### src/rtl/clock_lock_sequencer.sv
// Reset/lock sequencer for a cascade of clock-generation stages.
// Stages are released one at a time, upstream first; each is held in reset
// until every stage above it reports lock. A lock timeout re-pulses the
// current stage (bounded retries, then a sticky fault); a lock loss restarts
// from the lowest lost stage while leaving healthy upstream stages running.
//
// Handshake note: there is no valid/ready traffic here. stage_locked is a
// level input from another clock domain; it is only consumed after a 2-flop
// synchronizer, and every output is a plain registered level.
module clock_lock_sequencer #(
  parameter int N_STAGES      = 2,
  parameter int RST_PULSE     = 16,
  parameter int LOCK_TIMEOUT  = 65536,
  parameter int SETTLE_CYCLES = 1024,
  parameter int MAX_RETRIES   = 7,
  localparam int AW = $clog2(N_STAGES) + 1,
  localparam int RW = $clog2(MAX_RETRIES + 1)
) (
  input  logic                clk_33,
  input  logic                rst_n,
  input  logic [N_STAGES-1:0] stage_locked,
  output logic [N_STAGES-1:0] stage_rst,
  output logic                locked,
  output logic                fault,
  output logic [AW-1:0]       active_stage,
  output logic [RW-1:0]       retry_count,
  output logic [7:0]          relock_count,
  output logic [2:0]          dbg_state_o
);

  // Counter must cover the longest of the three timed intervals.
  localparam int CNT_MAX_A = (RST_PULSE > SETTLE_CYCLES) ? RST_PULSE : SETTLE_CYCLES;
  localparam int CNT_MAX   = (CNT_MAX_A > LOCK_TIMEOUT) ? CNT_MAX_A : LOCK_TIMEOUT;
  localparam int CW        = $clog2(CNT_MAX + 1);

  localparam logic [CW-1:0] PULSE_LAST   = CW'(RST_PULSE - 1);
  localparam logic [CW-1:0] TIMEOUT_LAST = CW'(LOCK_TIMEOUT - 1);
  localparam logic [CW-1:0] SETTLE_LAST  = CW'(SETTLE_CYCLES - 1);
  localparam logic [AW-1:0] LAST_STAGE   = AW'(N_STAGES - 1);
  localparam logic [RW-1:0] RETRY_LIMIT  = RW'(MAX_RETRIES);

  typedef enum logic [2:0] {
    S_PULSE  = 3'd0,
    S_WAIT   = 3'd1,
    S_SETTLE = 3'd2,
    S_RUN    = 3'd3,
    S_FAULT  = 3'd4
  } state_t;

  state_t              state_q, state_d;
  logic [AW-1:0]       cur_q, cur_d;
  logic [CW-1:0]       cnt_q, cnt_d;
  logic [N_STAGES-1:0] stage_rst_q, stage_rst_d;
  logic                locked_q, locked_d;
  logic                fault_q, fault_d;
  logic [RW-1:0]       retry_q, retry_d;
  logic [7:0]          relock_q, relock_d;

  logic [N_STAGES-1:0] sync1_q, lock_s_q;

  logic [N_STAGES-1:0] must_lock;
  logic                loss_any;
  logic [AW-1:0]       loss_idx;
  logic                cur_lock;
  logic [RW-1:0]       retry_inc;

  // Two-flop synchronizer for the asynchronous LOCKED inputs.
  always_ff @(posedge clk_33) begin
    if (!rst_n) begin
      sync1_q  <= '0;
      lock_s_q <= '0;
    end else begin
      sync1_q  <= stage_locked;
      lock_s_q <= sync1_q;
    end
  end

  // Which stages are expected to hold lock, the lowest one that lost it, and
  // the synchronized lock of the stage currently being brought up.
  always_comb begin
    must_lock = '0;
    loss_any  = 1'b0;
    loss_idx  = '0;
    cur_lock  = 1'b0;
    for (int j = 0; j < N_STAGES; j++) begin
      if (state_q == S_SETTLE || state_q == S_RUN) begin
        must_lock[j] = 1'b1;
      end else if (state_q == S_WAIT && AW'(j) < cur_q) begin
        must_lock[j] = 1'b1;
      end
      if (AW'(j) == cur_q) begin
        cur_lock = lock_s_q[j];
      end
    end
    // Scan downward so the lowest lost index is the one that sticks.
    for (int j = N_STAGES - 1; j >= 0; j--) begin
      if (must_lock[j] && !lock_s_q[j]) begin
        loss_any = 1'b1;
        loss_idx = AW'(j);
      end
    end
  end

  assign retry_inc = retry_q + RW'(1);

  // Next-state and registered-output logic for the bring-up sequence.
  always_comb begin
    state_d     = state_q;
    cur_d       = cur_q;
    cnt_d       = cnt_q;
    stage_rst_d = stage_rst_q;
    locked_d    = locked_q;
    fault_d     = fault_q;
    retry_d     = retry_q;
    relock_d    = relock_q;

    if (loss_any) begin
      // Loss outranks advance and timeout; restart from the lowest lost stage.
      state_d  = S_PULSE;
      cur_d    = loss_idx;
      cnt_d    = '0;
      locked_d = 1'b0;
      for (int j = 0; j < N_STAGES; j++) begin
        if (AW'(j) >= loss_idx) begin
          stage_rst_d[j] = 1'b1;
        end
      end
      if (state_q == S_RUN && relock_q != 8'hFF) begin
        relock_d = relock_q + 8'd1;
      end
    end else begin
      case (state_q)
        S_PULSE: begin
          if (cnt_q == PULSE_LAST) begin
            cnt_d   = '0;
            state_d = S_WAIT;
            for (int j = 0; j < N_STAGES; j++) begin
              if (AW'(j) == cur_q) begin
                stage_rst_d[j] = 1'b0;
              end
            end
          end else begin
            cnt_d = cnt_q + CW'(1);
          end
        end

        S_WAIT: begin
          if (cur_lock) begin
            cnt_d = '0;
            if (cur_q == LAST_STAGE) begin
              state_d = S_SETTLE;
            end else begin
              // Downstream stage has been held in reset all along, so it is
              // released directly without a fresh pulse.
              cur_d = cur_q + AW'(1);
              for (int j = 0; j < N_STAGES; j++) begin
                if (AW'(j) == cur_q + AW'(1)) begin
                  stage_rst_d[j] = 1'b0;
                end
              end
            end
          end else if (cnt_q == TIMEOUT_LAST) begin
            cnt_d   = '0;
            retry_d = retry_inc;
            if (retry_inc == RETRY_LIMIT) begin
              state_d     = S_FAULT;
              stage_rst_d = '1;
              locked_d    = 1'b0;
              fault_d     = 1'b1;
            end else begin
              state_d = S_PULSE;
              for (int j = 0; j < N_STAGES; j++) begin
                if (AW'(j) == cur_q) begin
                  stage_rst_d[j] = 1'b1;
                end
              end
            end
          end else begin
            cnt_d = cnt_q + CW'(1);
          end
        end

        S_SETTLE: begin
          if (cnt_q == SETTLE_LAST) begin
            cnt_d    = '0;
            state_d  = S_RUN;
            locked_d = 1'b1;
            retry_d  = '0;
          end else begin
            cnt_d = cnt_q + CW'(1);
          end
        end

        S_RUN: begin
          locked_d = 1'b1;
        end

        S_FAULT: begin
          // Terminal until reset; lock inputs are ignored here.
          stage_rst_d = '1;
          locked_d    = 1'b0;
          fault_d     = 1'b1;
        end

        default: begin
          state_d     = S_PULSE;
          cur_d       = '0;
          cnt_d       = '0;
          stage_rst_d = '1;
          locked_d    = 1'b0;
        end
      endcase
    end
  end

  // State and output registers; synchronous active-low reset.
  always_ff @(posedge clk_33) begin
    if (!rst_n) begin
      state_q     <= S_PULSE;
      cur_q       <= '0;
      cnt_q       <= '0;
      stage_rst_q <= '1;
      locked_q    <= 1'b0;
      fault_q     <= 1'b0;
      retry_q     <= '0;
      relock_q    <= '0;
    end else begin
      state_q     <= state_d;
      cur_q       <= cur_d;
      cnt_q       <= cnt_d;
      stage_rst_q <= stage_rst_d;
      locked_q    <= locked_d;
      fault_q     <= fault_d;
      retry_q     <= retry_d;
      relock_q    <= relock_d;
    end
  end

  assign stage_rst    = stage_rst_q;
  assign locked       = locked_q;
  assign fault        = fault_q;
  assign active_stage = cur_q;
  assign retry_count  = retry_q;
  assign relock_count = relock_q;
  assign dbg_state_o  = state_q;

endmodule

### config.mk
export PLATFORM = asap7
export DESIGN_NAME = clock_lock_sequencer
export DESIGN_NICKNAME = d
export VERILOG_FILES = /design/src/rtl/clock_lock_sequencer.sv
export SDC_FILE = /design/constraint.sdc
export NUM_CORES = 1
export LEC_CHECK = 0
export ABC_AREA = 1
export BUFFER_PORTS_ARGS = -buffer_cell BUFx2_ASAP7_75t_R
export CORE_ASPECT_RATIO = 2
export CORE_MARGIN = 1.2
export CORE_UTILIZATION = 44
export CORNER = WC
export DETAILED_ROUTE_END_ITERATION = 16
export SETUP_SLACK_MARGIN = 50.0
export SLEW_MARGIN = 20
export SYNTH_ARGS = -nofsm -noshare
export SYNTH_HDL_FRONTEND = slang
export SYNTH_SLANG_ARGS = --single-unit
### constraint.sdc
# times in ps, capacitances in fF
create_clock -name clk_33 -period 710 [get_ports clk_33]
set_clock_uncertainty 20 [all_clocks]
set_input_delay 71 -clock clk_33 [delete_from_list [all_inputs] [get_ports clk_33]]
set_output_delay 71 -clock clk_33 [all_outputs]
set_load 2 [all_outputs]
# --- Word-level counts from Yosys, hierarchy flattened ---
# Cells that the tools add are included.
word_totals:
  ff_bits: 41
  output_inout_bits: 20
  word_cells: 136
  in_bits: 4
op_classes:
  magnitude_cmp: 4
  n_bitwise: 4
  eq_ne: 34
  n_reduce_logical: 25
  n_addsub: 4
  n_mux: 54
op_table:
  columns: ["operator", "count"]
  rows:
  - ["17-bit two-way mux", 4]
  - ["17-bit case mux with 4 select lines", 1]
  - ["3-bit two-way mux", 9]
  - ["1-bit two-way mux", 24]
  - ["2-bit two-way mux", 10]
  - ["5-bit AND reduction", 4]
  - ["17-bit by 1-bit adder with 17-bit output (second input constant)", 1]
  - ["17-bit by 10-bit equality test with 1-bit output (second input constant)", 1]
  - ["17-bit by 16-bit equality test with 1-bit output (second input constant)", 1]
  - ["17-bit by 4-bit equality test with 1-bit output (second input constant)", 1]
  - ["8-bit AND reduction", 2]
  - ["3-bit inequality test (second input constant)", 5]
  - ["2-bit by 1-bit inequality test with 1-bit output (second input constant)", 7]
  - ["4-bit by 3-bit inequality test with 1-bit output (second input constant)", 3]
  - ["3-bit case mux with 4 select lines", 1]
  - ["8-bit by 1-bit adder with 8-bit output (second input constant)", 1]
  - ["8-bit inequality test (second input constant)", 1]
  - ["3-bit by 2-bit equality test with 1-bit output (second input constant)", 2]
  - ["3-bit equality test (second input constant)", 2]
  - ["3-bit by 2-bit inequality test with 1-bit output (second input constant)", 2]
  - ["2-bit case mux with 3 select lines", 1]
  - ["3-bit case mux with 2 select lines", 1]
  - ["2-bit OR reduction", 3]
  - ["1-bit logical AND", 5]
  - ["23 further kinds", 33]

# --- Longest topological paths before layout ---
# Gate-level depths: netlist of run 1.
logic_depth:
  ltp_word: 10
  mapped_depth: 10
  mapped_depth_nobuf: 10

# --- Worst setup path after synthesis of run 1 ---
# Ideal clock, no wire load.
synth_path:
  path_kind: "register -> register"
  start: "register state_q[1] (netlist: dbg_state_o[1])"
  end: "register cnt_q[13]"
  path_stages_with_launch: 10
  required_ps: 660.0
  setup_ps: 30.0
  slack_ps: 194.4
  t_arrival_ps: 465.6
  synth_period_minus_slack_ps: 515.6
  n_path_buf: 1
  path_cell_list: "DFFHQNx1 -> NAND2x2 -> NOR2x2 -> AOI21x1 -> NOR2x2 -> NOR2x2 -> AND2x4 -> OAI21x1 -> BUFx12f -> AOI21x1"
synth_via:
  elab_chain_len: 8
  elab_cells_between_ends: 19
  cone_classes: "eq/ne (4); mux (7); reduce/logical (8)"
synth_lines:
  columns: ["item", "line_no", "source"]
  rows:
  - ["from (decl)", "50", "state_t state_q, state_d;"]
  - ["from (signal assigned)", "228", "state_q <= state_d;"]
  - ["3-bit by 1-bit equality test with 1-bit output", "88, 132", null]
  - ["1-bit logical AND", "88", "end else if (state_q == S_WAIT && AW'(j) < cur_q) begin"]
  - ["1-bit two-way mux", "88", null]
  - ["1-bit two-way mux", "86", "if (state_q == S_SETTLE || state_q == S_RUN) begin"]
  - ["1-bit logical AND", "97", "if (must_lock[j] && !lock_s_q[j]) begin"]
  - ["1-bit two-way mux (2 in a row)", "97", null]
  - ["2-bit OR reduction (no line)", null, null]
  - ["to (signal assigned)", "230", "cnt_q <= cnt_d;"]
  - ["to (decl)", "52", "logic [CW-1:0] cnt_q, cnt_d;"]
# Several ways; a longest one is shown, not always the timed one.
# A chain may end at the register's enable or synchronous reset.

# --- Worst setup path after layout of run 1 ---
layout_path:
  start: "register state_q[1] (netlist: dbg_state_o[1])"
  end: "register relock_q[3] (netlist: relock_count[3])"
layout_via:
  elab_chain_len: 8
  elab_cells_between_ends: 16
  cone_classes: "eq/ne (3); mux (6); reduce/logical (7)"
layout_lines:
  columns: ["item", "line_no", "source"]
  rows:
  - ["3-bit by 1-bit equality test with 1-bit output", "88", null]
  - ["1-bit logical AND", "88", null]
  - ["1-bit two-way mux", "88", null]
  - ["1-bit two-way mux", "86", null]
  - ["1-bit logical AND", "97", null]
  - ["1-bit two-way mux (2 in a row)", "97", null]
  - ["2-bit AND reduction (no line) (*)", null, null]
  - ["to (signal assigned)", "235", "relock_q <= relock_d;"]
  - ["to (decl)", "57", "logic [7:0] relock_q, relock_d;"]
# Every way passes the cells marked *; elsewhere a longest branch is shown, timed or not.

==> metrics.csv, run 1 <==
metric,value,unit
status,finished clean,
clk_pin_slew,37,ps
place_ws,172,ps
wl_m2,200,um
first_global_vias,2496,
crit_path_frequent_cell,NOR2x2,
drt_iter0_drc,21,
crit_path_end_kind,flip-flop,
crit_buf_inv,1,
ys_types,28,
slew_violations,0,
final_nets,351,
area_growth_syn_to_layout,13.1,%
drc_errors,0,
cts_buffers,5,
rr_worst_depth,9,
async_flop_share,0,%
start_util,45.1,%
cp_max_fo,13,
clock-sinks,41,
fillCellCount,508,
cp-start-kind,flip-flop,
p_leak,573,nW
track_usage,6.34,%
detailroute.wirelength.m3,435,um
tns,0,ps
timing.final.ws_setup,167,ps
totalWireLength,683,um
min_path_type,input port to flip-flop,
grt.overflow.total,0,
slowest_delay,123,ps
ir_drop,0.874,mV
r2r-end,relock_count[3],
synth_seq_cells,41,
p_int,0.0743,mW
netSwitchingPower,0.0207,mW
first_pass_iters,4,
cts_tree,done,
p_per_area,2130,mW/mm^2
post-route-period-util,76.5,%
grt_pass1_wl,1130,um
crit-reg2reg-launch,dbg_state_o[1],
synth_area,39.6,um^2
routabilityCongestion,0.525,
die_area,144,um^2
placementRows,49,
cts_setup_buffers,0,
cp.arrival,581,ps
top_layer,M5,
clock_path_buffers,2,
h-tree-depth,2,
avgSynthCellArea,0.125,um^2
cts.root.buffer_cell,BUFx4,
yosys_warnings,1,
post-route-min-period,543,ps
ys_seq_area_share,30.2,%
cp.required,748,ps
pwr-share-seq,57.2,%
synth_cells,318,
seqCellArea,12.0,um^2
hold_end,relock_count[7],
final_common_cell,INVx1,
hp-start,rst_n,
power_frac_clock,37.9,%
fmax,1840,MHz
slowest_stage,DFFHQNx1,
vias_per_cell,5.51,
diodes,0,
relSlewSlack,41.0,%
cap_violations,0,
die_x,9.11,um
via_count,2457,
core-area,87.9,um^2
hold_viol,0,
switching_share,21.7,%
r2r_setup_slack,167,ps
worstSkewPairLatency,81,ps
worstMarginPinSlew,189,ps
wl_m4,24,um
fp.dieH,15.8,um
layout-drive-gt1-share,23.6,%
min_path_cells,2,
detail_route.wl_per_cell,1.53,um
multi_input_area,24.7,um^2
grt_start_max_net_pins,17,
port_buffers,23,
top_level_ports,24,
crit_chain,NAND2x2 -> NOR2x2 -> AOI21x1 -> NOR2x2 -> NOR2x2 -> INVx3 -> AND2x2 -> AO21x1 -> AOI21x1,
most-common-layout-cells,"INVx1, DFFHQNx1, NOR2x1",
dpl.hpwl,576,um
path_class,flip-flop to flip-flop,
synth_ff_type,DFFHQNx1,
pwr-share-comb,4.9,%
critical-path-top-delay-family,simple AND/OR/NAND/NOR gates,
detail-route-antenna-nets,0,
finalSetupViolCount,0,
syn-num-nets,322,
cts_resized,0,
rsz0062_at_grt,false,
synth_stat cells (3+ instances only):
| cell | count | share of area [%] |
|---|---|---|
| AO21x1 | 13 | 2.9 |
| OAI21x1 | 19 | 5.6 |
| INVx2 | 3 | 0.44 |
| AND3x1 | 12 | 2.7 |
| NOR2x1 | 40 | 8.8 |
| OR3x1 | 4 | 0.88 |
| NAND3x1 | 22 | 8.9 |
| OA21x2 | 6 | 1.5 |
| AOI21x1 | 27 | 8.0 |
| NOR3x1 | 6 | 2.4 |
| NOR2x2 | 10 | 3.7 |
| INVx1 | 46 | 5.1 |
| NAND2x1 | 31 | 6.8 |
| XOR2x2 | 12 | 4.9 |
| AND2x2 | 11 | 2.4 |
| DFFHQNx1 | 41 | 30 |
area by class of cell:
cell class              count  share of cell area, %
multi-input cells         221                   55.1
flip-flops and latches     41                   26.7
well taps                  98                   6.38
inverters                  51                   5.24
repair buffers             27                   4.43
clock buffers               8                   2.12
worst reg2reg max path: stages (launching register included):
cell and delay [ps]:
DFFHQNx1 123, NAND2x2 46, NOR2x2 46, AOI21x1 47, NOR2x2 32, NOR2x2 41, INVx3 31, AND2x2 67
AO21x1 49, AOI21x1 18
worst max path at each step:
stage,from,end,slack [ps],cells past startpoint
2_1_floorplan,dbg_state_o[1],cnt_q[13],194,9
3_3_place_gp,dbg_state_o[1],cnt_q[13],177,9
3_5_place_dp,dbg_state_o[1],cnt_q[15],172,9
4_1_cts,dbg_state_o[1],cnt_q[15],167,9
5_1_grt,dbg_state_o[1],cnt_q[15],145,9
6_report,dbg_state_o[1],relock_count[3],167,9
metrics by stage:
| step | cell area, um^2 | cells | hold slack, ps | power, mW | util (%) |
|---|---|---|---|---|---|
| floorplan | 39.6 | 318 | 51.7 | 0.0609 | - |
| global placement | 43.7 | 436 | 52.2 | 0.0615 | 49.7 |
| finish | 44.8 | 446 | 5.84 | 0.0956 | 51.0 |
| detailed placement | 43.7 | 436 | 52.5 | 0.0615 | 49.7 |
| global route | 44.8 | 446 | 2.17 | 0.0983 | 51.0 |
| CTS | 44.8 | 446 | 4.39 | 0.0969 | 51.0 |
flip-flops by register name (all words and copies together) (netlist names):
name and cells:
sync1_q 2, locked 1, relock_count 8, lock_s_q 2
active_stage 2, fault 1, cnt_q 17, retry_count 3
dbg_state_o 3, stage_rst 2
cells by family after synthesis:
logic type      Yosys count  synth area share, %
buf+inv                  56                 7.47
xor+xnor                 12                 4.86
flops                    41                 30.2
compound gates           67                 18.9
simple gates            142                 38.5
routing by layer:
metal,vias to the layer above,GRT usage [%]
M3,62,16.7
M6,0,0
M2,1297,9.67
M7,-,0
M5,0,2.01
M4,23,1.33
M1,1075,-
power by group through the flow:
stage	logic [mW]	clock network [mW]	registers, mW
after floorplan	0.00416	0	0.0568
after detailed placement	0.00464	0	0.0568
after global routing	0.00501	0.0388	0.0546
after CTS	0.00481	0.0375	0.0546
final	0.00473	0.0362	0.0546
after global placement	0.00466	0	0.0568
what timing repair did:
item,in CTS,in global routing
endpoints found under the setup margin,0,0
hold buffers,2,0
hold endpoints to repair,2,0
(Power assumes the default switching activity.)
==> run 2: changes to the inputs <==
==> constraint.sdc (replaced) <==
# times in ps, capacitances in fF
create_clock -name clk_33 -period 570 [get_ports clk_33]
set_clock_uncertainty 20 [all_clocks]
set_input_delay 57 -clock clk_33 [delete_from_list [all_inputs] [get_ports clk_33]]
set_output_delay 57 -clock clk_33 [all_outputs]
set_load 2 [all_outputs]
==> run 2 against run 1 <==
  * Flip-flop and latch count is the same
  * Routed wire length is 3.5% higher
  * Worst setup slack got worse by 98 ps
  * Global-route usage increased by 0.23 points
  * Critical path depth grew 1
  * Clock power is 8.6% higher
  * Register-to-register slack lost 98 ps
  * Design area increased by 1.9%
  * Utilization grew 0.98 points
  * Critical endpoint is now retry_count[0]
  * Maximum frequency is 8.3% higher
==> metrics.csv, run 2 (synthesis gave the netlist of run 1 again) <==
metric,value,unit,change
p_leak,594,nW,+3.6%
cts_buffers,5,,unchanged
slew_violations,0,,unchanged
diodes,0,,unchanged
pwr-share-seq,59.9,%,+2.7 points
slowest_stage,DFFHQNx2,,
cts_tree,done,,
final_common_cell,INVx1,,
totalWireLength,707,um,+3.5%
cp_max_fo,5,,-8
relSlewSlack,39.5,%,-1.5 points
clock_path_buffers,2,,unchanged
placementRows,49,,unchanged
cts.root.buffer_cell,BUFx4,,
drc_errors,0,,unchanged
vias_per_cell,5.62,,+2.1%
first_pass_iters,3,,-1
cap_violations,0,,unchanged
most-common-layout-cells,"INVx1, NOR2x1, DFFHQNx1",,
hold_viol,0,,unchanged
track_usage,6.56,%,+0.23 points
drt_iter0_drc,24,,+14%
globalRoutem3Util,16.8,%,+0.021 points
ir_drop,0.910,mV,+4.1%
min_path_type,input port to flip-flop,,
crit_path_end_kind,flip-flop,,
start_util,45.1,%,unchanged
die_area,144,um^2,unchanged
clk_pin_slew,37,ps,about the same
first_global_vias,2639,,+5.7%
crit_path_frequent_cell,NOR2x2,,
status,finished clean,,
grt_busiest_layer,M3,,
p_int,0.0865,mW,+16%
switching_share,23.3,%,+1.6 points
die_x,9.11,um,unchanged
power_frac_clock,34.6,%,-3.3 points
slowest_delay,124,ps,about the same
cp-start-kind,flip-flop,,
top_level_ports,24,,unchanged
fp.dieH,15.8,um,unchanged
routabilityCongestion,0.542,,+3.1%
tns,0,ps,unchanged
path_class,flip-flop to flip-flop,,
detail-route-antenna-nets,0,,unchanged
p_per_area,2490,mW/mm^2,+17%
layout-drive-gt1-share,26.6,%,+3.0 points
clock-sinks,41,,unchanged
finalSetupViolCount,0,,unchanged
h-tree-depth,2,,unchanged
port_buffers,23,,unchanged
core-area,87.9,um^2,unchanged
largest-register,cnt_q,,
place_ws,55.8,ps,-116 ps
worstSkewPairLatency,82,ps,about the same
grt_start_max_net_pins,17,,unchanged
via_count,2581,,+5.0%
post-route-period-util,88.0,%,+11 points
grt.overflow.total,0,,unchanged
cp.required,625,ps,-123 ps
post-route-min-period,501,ps,-41.8 ps
grtUsagem4,1.51,%,+0.18 points
netSwitchingPower,0.0264,mW,+27%
fmax,1990,MHz,+8.3%
final_nets,364,,+3.7%
rsz0062_at_grt,false,,
cp.arrival,556,ps,-24 ps
grt_pass1_wl,1170,um,+3.2%
area_growth_syn_to_layout,15.2,%,
pwr-share-comb,5.5,%,+0.6 points
largest_reg_flops,17,,unchanged
utilization,51.9,%,+0.98 points
dpl.hpwl,589,um,+2.3%
worstMarginPinSlew,194,ps,+4.85 ps
timing.final.ws_setup,68.5,ps,-98.2 ps
detail_route.wl_per_cell,1.54,um,+0.58%
grt.m2_usage,9.76,%,+0.082 points
crit_chain,NAND2x2 -> NOR2x2 -> AOI21x1 -> NOR2x2 -> NOR2x2 -> BUFx2 -> OA21x2 -> INVx1 -> OAI21x1 -> AOI21x1,,
==> run 2: cell count changes in the layout (fill, tap and decap cells not counted), sizes merged <==
cell | before | now
BUF | 35 | 47
INV | 51 | 52
==> run 2: through the flow <==
stage	instances	cell area [um^2]	hold slack [ps]	power, mW
global route	459	45.6	16.1	0.117
CTS	458	45.5	15.5	0.115
global placement	445	44.4	52.7	0.0766
detailed placement	445	44.4	53.2	0.0766
floorplan	318	39.6	41.9	0.0758
finish	459	45.6	17.7	0.114
==> run 2: critical path: cells and delay by family (launching register included) <==
kind	cells	cell delay (ps)
compound gates	4	137
simple gates	4	129
flops	1	124
buf+inv	2	81
==> run 2: path summary, 6_finish.rpt <==
check,from,slack (ps),endpoint,cells past startpoint
worst max-delay path,dbg_state_o[1],69,retry_count[0],10
worst min-delay path,rst_n,18,relock_count[7],3
worst max register to register,dbg_state_o[1],69,retry_count[0],10
worst min register to register,sync1_q[1],49,lock_s_q[1],1
==> run 2: what timing repair did <==
action	in CTS	in global routing
hold endpoints to repair	4	0
endpoints found under the setup margin	0	21
gates resized for setup	0	2
hold buffers	5	0
setup buffers	0	1
==> run 2: routing by layer <==
metal / up-vias / share of wire [%] / wire length [um]
M1: 1101 / - / -
M4: 28 / 3.3 / 23
M6: 0 / 0 / 0
M7: - / 0 / 0
M3: 60 / 61 / 433
M5: 0 / 5.2 / 37
M2: 1392 / 30 / 212
==> run 2: layout make-up <==
| type | instances | area, um^2 |
|---|---|---|
| Multi-Input combinational cell | 221 | 24.7 |
| Sequential cell | 41 | 12.0 |
| Clock inverter | 1 | 0.0729 |
| Tap cell | 98 | 2.86 |
| Inverter | 51 | 2.35 |
| Fill cell | 532 | 42.2 |
| Timing Repair Buffer | 40 | 3.00 |
| Clock buffer | 7 | 0.700 |
==> run 2: power by group through the flow <==
stage	clock, mW	sequential [mW]	combinational [mW]
finish	0.0393	0.0680	0.00619
global route	0.0422	0.0680	0.00653
CTS	0.0405	0.0680	0.00629
detailed placement	0	0.0708	0.00584
global placement	0	0.0708	0.00579
floorplan	0	0.0707	0.00509
==> run 3: changes to the inputs <==
--- a/config.mk
+++ b/config.mk
@@ -12,6 +12,7 @@
 export CORE_UTILIZATION = 44
 export CORNER = WC
 export DETAILED_ROUTE_END_ITERATION = 16
+export PLACE_DENSITY_LB_ADDON = 0.15
 export SETUP_SLACK_MARGIN = 50.0
 export SLEW_MARGIN = 20
 export SYNTH_ARGS = -nofsm -noshare
==> run 3 against run 2 <==
  * Critical endpoint is now retry_count[2]
  * Die area stayed put
  * Utilization is 0.25 points higher
  * Register-to-register slack better by 2 ps
  * Largest cell class unchanged
  * Count of clock-buffer cells in the layout stayed put
  * Global-route usage is 0.17 points lower
  * Worst hold slack better by 0.76 ps
  * Highest routed layer unchanged
  * Total power is 0.46% lower
  * Sequential share of layout area is 0.16 points lower
==> metrics.csv, run 3 (synthesis gave the netlist of run 1 again) <==
metric,value,unit,change
power_frac_clock,34.4,%,-0.2 points
detail_route.wl_per_cell,1.47,um,-4.5%
drt_iter0_drc,21,,-13%
utilization,52.2,%,+0.25 points
start_util,45.1,%,unchanged
cts.root.buffer_cell,BUFx4,,
via_count,2540,,-1.6%
h-tree-depth,2,,unchanged
die_area,144,um^2,unchanged
clock-sinks,41,,unchanged
track_usage,6.39,%,-0.17 points
cp.required,624,ps,about the same
diodes,0,,unchanged
ir_drop,0.842,mV,-7.4%
fp.dieH,15.8,um,unchanged
slowest_stage,DFFHQNx1,,
area_growth_syn_to_layout,15.8,%,
p_leak,598,nW,+0.67%
p_per_area,2460,mW/mm^2,-0.93%
fillCellCount,537,,+0.94%
critical-path-top-delay-family,simple AND/OR/NAND/NOR gates,,
largest_reg_flops,17,,unchanged
grt_start_max_net_pins,17,,unchanged
tns,0,ps,unchanged
cp.depth,10,,unchanged
routabilityCongestion,0.520,,-4.1%
totalWireLength,678,um,-4.1%
rsz0062_at_grt,false,,
detail-route-antenna-nets,0,,unchanged
path_class,flip-flop to flip-flop,,
total_power,0.113,mW,-0.46%
relSlewSlack,35.7,%,-3.8 points
vias_per_cell,5.51,,-2.0%
die_x,9.11,um,unchanged
clk_pin_slew,37,ps,about the same
core-area,87.9,um^2,unchanged
most-common-layout-cells,"INVx1, DFFHQNx1, BUFx2",,
multi_input_area,24.7,um^2,+0.24%
rr_worst_depth,10,,unchanged
cts_buffers,5,,unchanged
worstSkewPairLatency,83,ps,about the same
grt_pass1_wl,1160,um,-0.94%
largest-register,cnt_q,,
min_path_cells,3,,unchanged
dpl.hpwl,570,um,-3.1%
finalSetupViolCount,0,,unchanged
cp-start-kind,flip-flop,,
port_buffers,23,,unchanged
status,finished clean,,
slowest_delay,105,ps,-19 ps
crit_buf_inv,2,,unchanged
cp.arrival,553,ps,-3 ps
cp_max_fo,9,,+4
top_level_ports,24,,unchanged
post-route-min-period,499,ps,-2.25 ps
post-route-period-util,87.6,%,-0.39 points
pwr-share-seq,60.2,%,+0.3 points
crit_path_frequent_cell,NOR2x2,,
min_path_type,input port to flip-flop,,
placementRows,49,,unchanged
grt.overflow.total,0,,unchanged
drc_errors,0,,unchanged
final_nets,366,,+0.55%
seqCellArea,12.0,um^2,-0.12%
crit_path_end_kind,flip-flop,,
clock_path_buffers,2,,unchanged
hold_slack,18.5,ps,+0.764 ps
first_pass_iters,2,,-1
netSwitchingPower,0.0259,mW,-1.9%
p_int,0.0865,mW,about the same
switching_share,22.9,%,-0.34 points
layout-drive-gt1-share,27.0,%,+0.40 points
cts_tree,done,,
crit_chain,NAND2x2 -> NOR2x2 -> AOI21x1 -> NOR2x2 -> NOR2x2 -> BUFx2 -> OA21x2 -> INVx1 -> OAI21x1 -> AOI21x1,,
pwr-share-comb,5.5,%,about the same
cap_violations,0,,unchanged
slew_violations,0,,unchanged
fmax,2000,MHz,+0.45%
first_global_vias,2600,,-1.5%
hold_viol,0,,unchanged
final_common_cell,INVx1,,
worstMarginPinSlew,206,ps,+12.1 ps
## run 3: layout make-up
class	instances	share of cell area [%]
clock buffer	7	1.53
clock inverter	1	0.159
inverter	51	5.12
multi-input combinational	221	54.0
sequential	41	26.1
tap	98	6.23
timing repair buffer	42	6.93
## run 3: worst paths after layout
| path | start | to | slack (ps) |
|---|---|---|---|
| setup / recovery | dbg_state_o[2] | retry_count[2] | 71 |
| hold / removal | rst_n | relock_count[7] | 18 |
| setup reg to reg | dbg_state_o[2] | retry_count[2] | 71 |
| hold reg to reg | sync1_q[0] | lock_s_q[0] | 49 |
## run 3: power by group through the flow
stage / Clock (mW) / Sequential, mW / Combinational (mW)
2_1_floorplan: 0 / 0.0707 / 0.00509
3_3_place_gp: 0 / 0.0708 / 0.00573
3_5_place_dp: 0 / 0.0708 / 0.00576
4_1_cts: 0.0402 / 0.0680 / 0.00623
5_1_grt: 0.0420 / 0.0679 / 0.00652
6_report: 0.0388 / 0.0680 / 0.00617
## run 3: what timing repair did
action                     in CTS  in global routing
setup buffers                   2                  3
pin swaps                       0                  1
hold buffers                    5                  0
hold endpoints to repair        4                  0
setup endpoints to repair       3                 16
gates resized for setup         0                  1
## run 3: worst min-delay path: stages
cell and delay, ps:
BUFx2 23, BUFx2 37, OA21x2 29
## run 3: routing by layer
metal  wire [um]  track usage, %  part of all wire, %
M7             0               0                    0
M4            20            1.42                  2.9
M6             0               0                    0
M2           205            10.2                   30
M5            16            2.01                  2.4
M3           435            16.5                   64
## run 3: stage by stage
| stage | cells | setup slack, ps | area (um^2) |
|---|---|---|---|
| global route | 461 | 50.4 | 45.9 |
| global placement | 443 | 60.3 | 44.2 |
| floorplan | 318 | 54.4 | 39.6 |
| finish | 461 | 70.8 | 45.9 |
| detailed placement | 443 | 55.7 | 44.2 |
| CTS | 458 | 56.2 | 45.6 |
